**config.mk**
```make
export PLATFORM = asap7
export DESIGN_NAME = jk_bank_ctrl_flat
export DESIGN_NICKNAME = d
export VERILOG_FILES = /design/src/rtl/jk_bank_ctrl_if.sv /design/src/rtl/jk_bank_ctrl.sv /design/src/flat_wrapper.sv
export SDC_FILE = /design/constraint.sdc
export NUM_CORES = 1
export LEC_CHECK = 0
export BUFFER_PORTS_ARGS = -buffer_cell BUFx2_ASAP7_75t_R
export CAP_MARGIN = 20
export CORE_MARGIN = 1
export CORE_UTILIZATION = 40
export CORNER = BC
export CTS_CLUSTER_DIAMETER = 5
export DETAILED_ROUTE_END_ITERATION = 8
export SYNTH_ARGS = -nofsm -noshare
export SYNTH_HDL_FRONTEND = slang
export SYNTH_SLANG_ARGS = --single-unit
```
**constraint.sdc**
```tcl
# times in ps, capacitances in fF
create_clock -name clk -period 550 [get_ports clk]
set_input_delay 55 -clock clk [delete_from_list [all_inputs] [get_ports clk]]
set_output_delay 55 -clock clk [all_outputs]
set_load 5 [all_outputs]
```
**src/rtl/jk_bank_ctrl_if.sv**
```systemverilog
// Command/readback bundle between requesters, the JK bank and jk_bank_ctrl.
// master = requesters plus bank side, slave = controller side.
interface jk_bank_ctrl_if #(
    parameter int WIDTH = 4
);
    logic             req0;
    logic [2:0]       op0;
    logic [WIDTH-1:0] arg0;
    logic             req1;
    logic [2:0]       op1;
    logic [WIDTH-1:0] arg1;
    logic [WIDTH-1:0] q;
    logic [WIDTH-1:0] j;
    logic [WIDTH-1:0] k;
    logic             ack0;
    logic             ack1;
    logic             err;
    logic             busy;
    logic             grant;

    modport master (
        output req0, op0, arg0, req1, op1, arg1, q,
        input  j, k, ack0, ack1, err, busy, grant
    );

    modport slave (
        input  req0, op0, arg0, req1, op1, arg1, q,
        output j, k, ack0, ack1, err, busy, grant
    );
endinterface

```
**src/rtl/jk_bank_ctrl.sv**
```systemverilog
// Two-requester sequencer for a bank of JK flip-flops: set/clear/toggle/count
// commands, readback verify, and a one-cycle ack with error flag.
module jk_bank_ctrl #(
    parameter int WIDTH = 4
) (
    input logic           clk,
    input logic           reset,
    jk_bank_ctrl_if.slave bus
);
    localparam logic [2:0] OP_NOP   = 3'd0;
    localparam logic [2:0] OP_CLEAR = 3'd1;
    localparam logic [2:0] OP_SET   = 3'd2;
    localparam logic [2:0] OP_TOG   = 3'd3;
    localparam logic [2:0] OP_COUNT = 3'd4;

    typedef enum logic [2:0] {
        S_IDLE,
        S_APPLY,
        S_COUNT,
        S_VERIFY,
        S_DONE
    } state_t;

    state_t           r_state;
    state_t           w_state_nxt;
    logic             r_grant;
    logic             r_last;
    logic [2:0]       r_op;
    logic [WIDTH-1:0] r_arg;
    logic [WIDTH-1:0] r_qsnap;
    logic [WIDTH-1:0] r_steps;
    logic             r_err;

    logic             w_any;
    logic             w_gsel;
    logic [2:0]       w_op_in;
    logic [WIDTH-1:0] w_arg_in;
    logic             w_rsvd_in;
    logic [WIDTH-1:0] w_cnt;
    logic [WIDTH-1:0] w_sum;
    logic             w_pass;
    logic [WIDTH-1:0] w_j;
    logic [WIDTH-1:0] w_k;

    // Round-robin on a tie: the side not served last wins.
    assign w_any     = bus.req0 | bus.req1;
    assign w_gsel    = (bus.req0 & bus.req1) ? ~r_last : bus.req1;
    assign w_op_in   = w_gsel ? bus.op1 : bus.op0;
    assign w_arg_in  = w_gsel ? bus.arg1 : bus.arg0;
    assign w_rsvd_in = w_op_in[2] & (|w_op_in[1:0]);
    assign w_sum     = r_qsnap + r_arg;

    always_comb begin
        w_cnt    = '0;
        w_cnt[0] = 1'b1;
        for (int i = 1; i < WIDTH; i++) begin
            w_cnt[i] = w_cnt[i-1] & bus.q[i-1];
        end
    end

    always_comb begin
        w_pass = 1'b0;
        unique case (r_op)
            OP_NOP:   w_pass = 1'b1;
            OP_CLEAR: w_pass = (bus.q & r_arg) == '0;
            OP_SET:   w_pass = (bus.q & r_arg) == r_arg;
            OP_TOG:   w_pass = ((bus.q ^ r_qsnap) & r_arg) == r_arg;
            OP_COUNT: w_pass = bus.q == w_sum;
            default:  w_pass = 1'b0;
        endcase
    end

    always_comb begin
        w_state_nxt = r_state;
        w_j         = '0;
        w_k         = '0;
        unique case (r_state)
            S_IDLE: begin
                if (w_any) begin
                    if (w_rsvd_in)
                        w_state_nxt = S_DONE;
                    else if (w_op_in == OP_COUNT)
                        w_state_nxt = (w_arg_in == '0) ? S_VERIFY : S_COUNT;
                    else
                        w_state_nxt = S_APPLY;
                end
            end
            S_APPLY: begin
                w_state_nxt = S_VERIFY;
                unique case (r_op)
                    OP_CLEAR: w_k = r_arg;
                    OP_SET:   w_j = r_arg;
                    OP_TOG: begin
                        w_j = r_arg;
                        w_k = r_arg;
                    end
                    default: ;
                endcase
            end
            S_COUNT: begin
                w_j = w_cnt;
                w_k = w_cnt;
                if (r_steps == WIDTH'(1))
                    w_state_nxt = S_VERIFY;
            end
            S_VERIFY: w_state_nxt = S_DONE;
            S_DONE:   w_state_nxt = S_IDLE;
            default:  w_state_nxt = S_IDLE;
        endcase
    end

    always_ff @(posedge clk or posedge reset) begin
        if (reset) begin
            r_state <= S_IDLE;
            r_grant <= 1'b0;
            r_last  <= 1'b1;
            r_op    <= OP_NOP;
            r_arg   <= '0;
            r_qsnap <= '0;
            r_steps <= '0;
            r_err   <= 1'b0;
        end else begin
            r_state <= w_state_nxt;
            unique case (r_state)
                S_IDLE: begin
                    if (w_any) begin
                        r_grant <= w_gsel;
                        r_op    <= w_op_in;
                        r_arg   <= w_arg_in;
                        r_qsnap <= bus.q;
                        r_steps <= w_arg_in;
                        r_err   <= w_rsvd_in;
                    end
                end
                S_COUNT:  r_steps <= r_steps - 1'b1;
                S_VERIFY: r_err <= ~w_pass;
                S_DONE:   r_last <= r_grant;
                default: ;
            endcase
        end
    end

    assign bus.j     = w_j;
    assign bus.k     = w_k;
    assign bus.ack0  = (r_state == S_DONE) & ~r_grant;
    assign bus.ack1  = (r_state == S_DONE) & r_grant;
    assign bus.err   = r_err;
    assign bus.busy  = r_state != S_IDLE;
    assign bus.grant = r_grant;
endmodule

```
**src/flat_wrapper.sv**
```systemverilog
// flat-port wrapper written by rule: the top's interface ports become plain ports
module jk_bank_ctrl_flat 
#(
    parameter int WIDTH = 4
)
  (clk, reset, bus_req0, bus_op0, bus_arg0, bus_req1, bus_op1, bus_arg1, bus_q, bus_j, bus_k, bus_ack0, bus_ack1, bus_err, bus_busy, bus_grant);
  jk_bank_ctrl_if #(.WIDTH(WIDTH)) bus_i ();
  input logic clk;
  input logic reset;
  input wire logic [$bits(bus_i.req0)-1:0] bus_req0;
  input wire logic [$bits(bus_i.op0)-1:0] bus_op0;
  input wire logic [$bits(bus_i.arg0)-1:0] bus_arg0;
  input wire logic [$bits(bus_i.req1)-1:0] bus_req1;
  input wire logic [$bits(bus_i.op1)-1:0] bus_op1;
  input wire logic [$bits(bus_i.arg1)-1:0] bus_arg1;
  input wire logic [$bits(bus_i.q)-1:0] bus_q;
  output wire logic [$bits(bus_i.j)-1:0] bus_j;
  output wire logic [$bits(bus_i.k)-1:0] bus_k;
  output wire logic [$bits(bus_i.ack0)-1:0] bus_ack0;
  output wire logic [$bits(bus_i.ack1)-1:0] bus_ack1;
  output wire logic [$bits(bus_i.err)-1:0] bus_err;
  output wire logic [$bits(bus_i.busy)-1:0] bus_busy;
  output wire logic [$bits(bus_i.grant)-1:0] bus_grant;
  assign bus_i.req0 = bus_req0;
  assign bus_i.op0 = bus_op0;
  assign bus_i.arg0 = bus_arg0;
  assign bus_i.req1 = bus_req1;
  assign bus_i.op1 = bus_op1;
  assign bus_i.arg1 = bus_arg1;
  assign bus_i.q = bus_q;
  assign bus_j = bus_i.j;
  assign bus_k = bus_i.k;
  assign bus_ack0 = bus_i.ack0;
  assign bus_ack1 = bus_i.ack1;
  assign bus_err = bus_i.err;
  assign bus_busy = bus_i.busy;
  assign bus_grant = bus_i.grant;
  jk_bank_ctrl #(.WIDTH(WIDTH)) u_core (.clk(clk), .reset(reset), .bus(bus_i));
endmodule
```
# Yosys cells after proc, flatten, opt, wreduce, memory -nomap -nowiden
# Index checks and enable logic that the tools add are counted.
[totals]
ff_bits = 21
in_bits = 22
out_inout_bits = 13
[classes]
n_addsub = 2
n_eq_ne = 15
muxes = 18
bitwise_logic = 13
n_reduce_logical = 14
[op_table]
columns = ["cell", "count"]
rows = [
  ["one-hot mux 4 bit (2 select lines)", 3],
  ["two-way mux 4 bit", 4],
  ["two-way mux 3 bit", 5],
  ["== test 3 x 2 -> 1 bit (second input constant)", 4],
  ["== test 4 bit", 3],
  ["one-hot mux 3 bit (4 select lines)", 1],
  ["== test 3 bit (second input constant)", 3],
  ["AND 4 bit", 2],
  ["zero test 4 bit", 2],
  ["AND reduction 2 bit", 4],
  ["AND 1 bit", 6],
  ["== test 3 x 1 -> 1 bit (second input constant)", 2],
  ["zero test 3 bit", 2],
  ["OR reduction 2 bit", 3],
  ["one-hot mux 1 bit (5 select lines)", 1],
  ["adder 4 bit", 1],
  ["== test 4 x 1 -> 1 bit (second input constant)", 1],
  ["inequality test 2 x 1 -> 1 bit (second input constant)", 2],
  ["nonzero test 2 bit", 2],
  ["subtractor 4 x 1 -> 4 bit (second input constant)", 1],
  ["XOR 4 bit", 1],
  ["two-way mux 1 bit", 3],
  ["NOT 1 bit", 3],
  ["nonzero test 3 bit", 1],
  ["2 further kinds", 2],
]

# Logic depth before layout (Yosys ltp)
# Gate-level depths: netlist of run 1.
[logic_depth]
word_depth = 9
ltp_mapped = 8

# Least setup slack after synthesis of run 1
# No wires, ideal clock.
[synth_path]
path_kind = "reg-to-reg"
startpoint = "register u_core.r_qsnap[0]"
endpoint = "register u_core.r_err (netlist: u_core.bus.err)"
arrival_ps = 202.0
required_ps = 534.7
slack_ps = 332.7
path_stages_with_launch = 9
n_path_buf = 0
period_less_slack_ps = 217.3
path_cell_list = "DFFASRHQNx1 OR2x2 FAx1 INVx1 FAx1 XNOR2x2 AND3x1 AO221x1 OAI21x1"
[synth_via]
elab_chain_len = 6
elab_cells_between_ends = 8
classes_between = "add/sub (1); eq/ne (2); mux (2); bitwise (3)"
[synth_rtl]
columns = ["item", "line", "source"]
rows = [
  ["from (decl)", "jk_bank_ctrl.sv:30", "logic [WIDTH-1:0] r_qsnap;"],
  ["from (signal assigned)", "jk_bank_ctrl.sv:130", "r_qsnap <= bus.q;"],
  ["parallel branches: the longest is 3 deep, another holds adder 4 bit", "n/a", ""],
  ["one-hot mux 1 bit (5 select lines) *", "jk_bank_ctrl.sv:63", "unique case (r_op)"],
  ["NOT 1 bit *", "jk_bank_ctrl.sv:136", "S_VERIFY: r_err <= ~w_pass;"],
  ["one-hot mux 1 bit (2 select lines) *", "jk_bank_ctrl.sv:124", "unique case (r_state)"],
  ["to (signal assigned)", "jk_bank_ctrl.sv:132", "r_err <= w_rsvd_in;"],
  ["to (signal assigned)", "jk_bank_ctrl.sv:136", ""],
  ["to (decl)", "jk_bank_ctrl.sv:32", "logic r_err;"],
]
# Every way passes the cells marked *.
# A chain may end at the register's enable or synchronous reset.

# Final worst setup path of run 1
[layout_path]
startpoint = "register u_core.r_state[1]"
endpoint = "output port bus_k[3]"
[layout_via]
elab_chain_len = 2
elab_cells_between_ends = 3
classes_between = "eq/ne (2); mux (1)"
[layout_rtl]
columns = ["item", "line", "source"]
rows = [
  ["from (decl)", "jk_bank_ctrl.sv:24", "state_t r_state;"],
  ["from (signal assigned)", "jk_bank_ctrl.sv:123", "r_state <= w_state_nxt;"],
  ["== test 3 x 2 -> 1 bit or == test 3 x 1 -> 1 bit (tied branches)", "jk_bank_ctrl.sv:77", "unique case (r_state)"],
  ["one-hot mux 4 bit (2 select lines) *", "jk_bank_ctrl.sv:77", ""],
  ["to (decl)", "flat_wrapper.sv:18", "output wire logic [$bits(bus_i.k)-1:0] bus_k;"],
]
# Every way passes the cells marked *; elsewhere a longest branch is shown, timed or not.

==> impl_metrics.json, run 1 <==
{
  "cts_hold_buf": 0,
  "post_cts.repair.setup_buffers": 0,
  "num-nets-final": 258,
  "drive_gt1_share_pct": 35.2,
  "cts_sinks": 21,
  "core_area_sq_um": 58.4,
  "hold_viol": 0,
  "cp-end-kind": "output port",
  "m4_length_um": 41,
  "min_path_type": "primary input to flip-flop",
  "start_util_pct": 41.7,
  "drcViolationCount": 0,
  "clkLatencyLatePin_ps": 36,
  "tightest_slew_ps": 135,
  "grt-ovfl-total": 0,
  "multiInputGateArea_sq_um": 14.2,
  "postPlaceCellArea_sq_um": 28.1,
  "async_flop_share_pct": 100,
  "syn2layout_area_growth_pct": 17.5,
  "chipHeight_um": 9.80,
  "utilization_pct": 49.0,
  "ir_worst_vdd_mv": 2.58,
  "synthDistinctLibCells": 35,
  "syn-cell-area_sq_um": 24.3,
  "p_clk_share_pct": 7.9,
  "dp_hpwl_um": 400,
  "status": "complete, no violations",
  "worstSetupPathType": "flip-flop to output port",
  "critPathMaxStageDelay_ps": 62,
  "cts_max_level": 1,
  "cp.arrival_ps": 218,
  "fill_cells": 364,
  "die-area_sq_um": 96.0,
  "cts_root_buf": "BUFx2",
  "skew_ps": 2.67,
  "p_leak_uw": 0.0146,
  "gp_congestion": 0.543,
  "avgViaCountPerCell": 6.54,
  "synth.most_common_cell": "INVx1",
  "grt_max_degree": 22,
  "maxCapViolCount": 0,
  "rows": 28,
  "relSlewSlack_pct": 57.9,
  "netlist_instances": 186,
  "synth_common_cells": "INVx1, DFFASRHQNx1, AO21x1",
  "synth_area_leaders": "DFFASRHQNx1, AO21x1, OA21x2, OA211x2, NAND2x1",
  "syn_avg_cell_area_sq_um": 0.131,
  "synth_top_area_share_pct": 32.7,
  "die_x_um": 9.80,
  "combPwrFrac_pct": 61.4,
  "p_int_uw": 280,
  "post_cts_resized": 0,
  "ys_ff_latch": 21,
  "path_max_fanout": 8,
  "portBuffers": 34,
  "sequentialPowerShare_pct": 30.7,
  "wl_per_cell_um": 1.75,
  "path_delay_family": "simple AND/OR/NAND/NOR gates",
  "ys.flop_type": "DFFASRHQNx1",
  "critical_path_required_ps": 495,
  "worst_setup_path_start_kind": "flip-flop",
  "cts-buffers-inserted": 3,
  "drv_slew": 0,
  "first_iter_violations": 51,
  "top_layer_used": "M5",
  "finalWirelength_um": 507,
  "vias": 1891,
  "finalSetupTns_ps": 0,
  "cts_buffer_depth": 2,
  "yosysWarnings": 1,
  "swShare_pct": 42.3,
  "p_switching_uw": 205,
  "rsz0062_at_grt": "no",
  "seqCellArea_sq_um": 7.96,
  "setup_viol": 0,
  "path_cells": "INVx1 -> AND3x2 -> AND2x2 -> AND3x1 -> AO21x1 -> BUFx2",
  "powerDensity_nw_per_um2": 17000,
  "diodes": 0,
  "first_pass_iters": 2,
  "fin_crit_sh_pct": 49.6,
  "fin_crit_ps": 273,
  "grt_pass1_wl_um": 821,
  "max_freq_mhz": 3660,
  "crit_buf_inv": 2,
  "cts.reportedPaths.clkPinSlew_ps": 29,
  "grt_pass1_vias": 1775,
  "grt_usage_pct": 6.52,
  "final_cell_area_sq_um": 28.6,
  "crit_path_top_delay_cell": "DFFASRHQNx1",
  "cts_tree": "done",
  "yosysSeqAreaShare_pct": 32.7,
  "wl_m3_um": 245,
  "num_io_pins": 35,
  "yosysTopAreaCell": "DFFASRHQNx1",
  "drt-m2-wl_um": 208,
  "ant_nets": 0
}
[worst register-to-register path: stages (launching register included)]
cell         delay [ps]
DFFASRHQNx1          60
OR2x2                25
FAx1                 15
INVx1                13
FAx1                 34
XNOR2x2              29
AND3x1               12
AO221x1              23
OAI21x1               9
[worst paths after layout]
path	cells past startpoint	slack (ps)	endpoint	from
max	6	277	bus_k[3]	u_core.r_state[1]
min	2	35	u_core.r_qsnap[3]	bus_q[3]
max reg2reg	8	321	u_core.bus.err	u_core.r_qsnap[0]
min reg2reg	1	55	u_core.r_op[1]	u_core.r_op[1]
max in group asynchronous	2	449	u_core.r_last	reset
min in group asynchronous	2	45	u_core.r_qsnap[3]	reset
[sequential cells by signal, indices dropped and copies added, names as in the netlist]
name and cells:
u_core.r_steps 4, u_core.bus.grant 1, u_core.bus.err 1, u_core.r_qsnap 4, u_core.r_last 1, u_core.r_arg 4, u_core.r_state 3, u_core.r_op 3
[per-stage QoR]
step | total power, uW | setup WS, ps | instances | hold slack, ps
2_1_floorplan | 424 | 333 | 206 | 48.0
4_1_cts | 488 | 277 | 289 | 35.5
3_3_place_gp | 450 | 323 | 285 | 53.9
5_1_grt | 502 | 271 | 289 | 34.8
6_report | 486 | 277 | 289 | 34.9
3_5_place_dp | 450 | 320 | 285 | 53.4
[cell usage in the layout (no fill, tap or decap), types with 3 or more instances in the layout]
cell type    count
AO22x1           3
NOR2x1           8
OA21x2          15
INVx1           22
OAI21x1          6
OR3x1            6
OA211x2         10
DFFASRHQNx1     21
AO21x1          19
TIEHIx1         21
XNOR2x2          6
AND2x2           3
AND5x1           4
AOI21x1          5
OR4x1            3
AND3x1          10
NAND2x1         12
BUFx2           37
[cells by family after synthesis]
family	count (synthesis)	synth area share, %
other	1	0.180
flip-flops	21	32.7
adder cells (fa/ha/maj)	2	1.68
AND/OR/NAND/NOR	54	20.9
buffers and inverters	33	8.81
XOR/XNOR	8	5.28
AO/OA/AOI/OAI	67	30.5
[power by group through the flow]
stage          Sequential [uW]  Combinational [uW]  Clock, uW
2_1_floorplan              135                 289          0
3_3_place_gp               151                 299          0
3_5_place_dp               151                 299          0
4_1_cts                    149                 299       39.0
5_1_grt                    152                 310       40.1
6_report                   149                 298       38.3
[cell type report]
| cell class | count | share of cell area (%) |
|---|---|---|
| Inverter | 22 | 3.37 |
| Tap cell | 56 | 5.71 |
| Timing Repair Buffer | 34 | 8.67 |
| Clock buffer | 4 | 1.58 |
| Tie cell | 21 | 3.21 |
| Sequential cell | 21 | 27.9 |
| Multi-Input combinational cell | 131 | 49.6 |
[metal layers]
| metal | up-vias | global-route usage (%) |
|---|---|---|
| M3 | 78 | 12.9 |
| M5 | 0 | 1.57 |
| M6 | 0 | 0 |
| M2 | 1070 | 14.5 |
| M1 | 727 | - |
| M7 | - | 0 |
| M4 | 16 | 2.76 |
Note: power is estimated with default switching activity, not from simulation.
==> run 2, diff against run 1 <==
==> constraint.sdc (replaced) <==
# times in ps, capacitances in fF
create_clock -name clk -period 270 [get_ports clk]
set_input_delay 27 -clock clk [delete_from_list [all_inputs] [get_ports clk]]
set_output_delay 27 -clock clk [all_outputs]
set_load 5 [all_outputs]
==> run 2 against run 1 <==
Clock power grew 100%; critical path type unchanged; cell area rose by 0.61%; flip-flop and latch count is the same; sequential share of layout area is 0.17 points lower; sequential power up 98%; critical path depth unchanged; routed wire length is 0.99% lower; setup slack got worse by 250 ps; die area unchanged; clock-buffer cell count did not move; register-to-register slack lost 280 ps; total power rose by 100%.
==> impl_metrics.json, run 2 (same netlist as run 1, synthesis figures left out) <==
{
  "worst_setup_path_start_kind": "flip-flop",
  "cts_buffer_depth": 2,
  "fin_crit_ps": 247,
  "drcViolationCount": 0,
  "start_util_pct": 41.7,
  "ir_worst_vdd_mv": 6.32,
  "p_leak_uw": 0.0148,
  "grt_pass1_vias": 1749,
  "first_pass_iters": 4,
  "wl_m3_um": 237,
  "drt-m2-wl_um": 201,
  "tightest_slew_ps": 107,
  "die_x_um": 9.80,
  "cts-buffers-inserted": 3,
  "cts_max_level": 1,
  "path_delay_family": "simple AND/OR/NAND/NOR gates",
  "cts_sinks": 21,
  "critical_path_required_ps": 243,
  "rows": 28,
  "clkLatencyLatePin_ps": 36,
  "final_common_cell": "BUFx2",
  "utilization_pct": 49.3,
  "core_area_sq_um": 58.4,
  "die-area_sq_um": 96.0,
  "post_cts.repair.setup_buffers": 0,
  "max_freq_mhz": 4050,
  "crit_path_top_delay_cell": "DFFASRHQNx1",
  "gp_congestion": 0.557,
  "chipHeight_um": 9.80,
  "m4_length_um": 49,
  "hold_viol": 0,
  "top_regs": "u_core.r_arg x4, u_core.r_qsnap x4, u_core.r_steps x4",
  "critPathMaxStageDelay_ps": 62,
  "final_cell_mix": "BUFx2, INVx1, DFFASRHQNx1, TIEHIx1, AO21x1",
  "postPlaceCellArea_sq_um": 28.3,
  "maxCapViolCount": 0,
  "rsz0062_at_grt": "no",
  "avgViaCountPerCell": 6.46,
  "dp_hpwl_um": 408,
  "path_max_fanout": 8,
  "min_path_type": "primary input to asynchronous set/reset pin",
  "setup_viol": 0,
  "powerDensity_nw_per_um2": 34600,
  "layout.cells.non_filler": 291,
  "grt_max_degree": 17,
  "critPathLaunch": "u_core.r_state[1]",
  "crit_buf_inv": 2,
  "fin_crit_sh_pct": 91.4,
  "skew_ps": 3.42,
  "relSlewSlack_pct": 66.6,
  "place_inst": 287,
  "first_iter_violations": 66,
  "cp-end-kind": "output port",
  "cts_hold_buf": 0,
  "cts.reportedPaths.clkPinSlew_ps": 29,
  "finalWirelength_um": 502,
  "cts_root_buf": "BUFx2",
  "num-nets-final": 260,
  "grt_usage_pct": 6.53,
  "grt-ovfl-total": 0,
  "cp.arrival_ps": 220,
  "wl_per_cell_um": 1.73,
  "status": "complete, no violations",
  "path_cells": "INVx1 -> AND3x2 -> AND2x2 -> AND3x1 -> AO21x1 -> BUFx2",
  "r2r-start": "u_core.r_qsnap[0]",
  "syn2layout_area_growth_pct": 18.2,
  "final_cell_area_sq_um": 28.8,
  "cts_tree": "done",
  "finalSetupTns_ps": 0,
  "drv_slew": 0,
  "grt_pass1_wl_um": 809,
  "ant_nets": 0,
  "drive_gt1_share_pct": 35.7,
  "vias": 1879,
  "post_cts_resized": 0,
  "top_layer_used": "M5",
  "portBuffers": 34,
  "worstSetupPathType": "flip-flop to output port",
  "num_io_pins": 35,
  "diodes": 0
}
[run 2: changes by cell type in the layout (fill, tap and decap cells not counted)]
cell | previous run | this run
BUFx3 | 0 | 2
[run 2: metal layers]
metal / vias up / global-route usage (%)
M4: 16 / 2.43
M7: - / 0
M5: 0 / 1.88
M1: 731 / -
M6: 0 / 0
M3: 109 / 12.5
M2: 1023 / 15.0
[run 2: area by class of cell]
type,count,area [sq um]
Fill cell,344,29.6
Multi-Input combinational cell,131,14.2
Sequential cell,21,7.96
Timing Repair Buffer,36,2.65
Tap cell,56,1.63
Inverter,22,0.962
Tie cell,21,0.919
Clock buffer,4,0.452
[run 2: final timing paths]
kind	end	slack, ps	cells after the start
min	u_core.r_qsnap[0]	3	2
max in group asynchronous	u_core.bus.err	217	3
min in group clk	u_core.r_qsnap[3]	9	2
min reg2reg	u_core.r_op[1]	55	1
max reg2reg	u_core.bus.err	41	8
max	bus_k[3]	23	6
[run 2: power breakdown]
part           total, uW  internal, uW  switching, uW
logic                620           324            296
registers            295           210           85.8
clock network       78.4          40.2           38.2
[run 2: through the flow]
step,setup slack [ps],hold WS (ps),total power (uW)
after detailed placement,46.0,44.8,920
final,23.3,2.65,994
after floorplan,52.7,31.9,864
after global routing,15.9,3.03,1030
after CTS,23.1,2.91,996
after global placement,48.8,44.6,919
[run 2: worst register-to-register path, delay by kind of cell, from the launching register on]
kind                     cells  stage delay [ps]
flip-flops                   1               59
adder cells (fa/ha/maj)      2               48
AND/OR/NAND/NOR              2               36
AO/OA/AOI/OAI                2               32
XOR/XNOR                     1               29
buffers and inverters        1               12
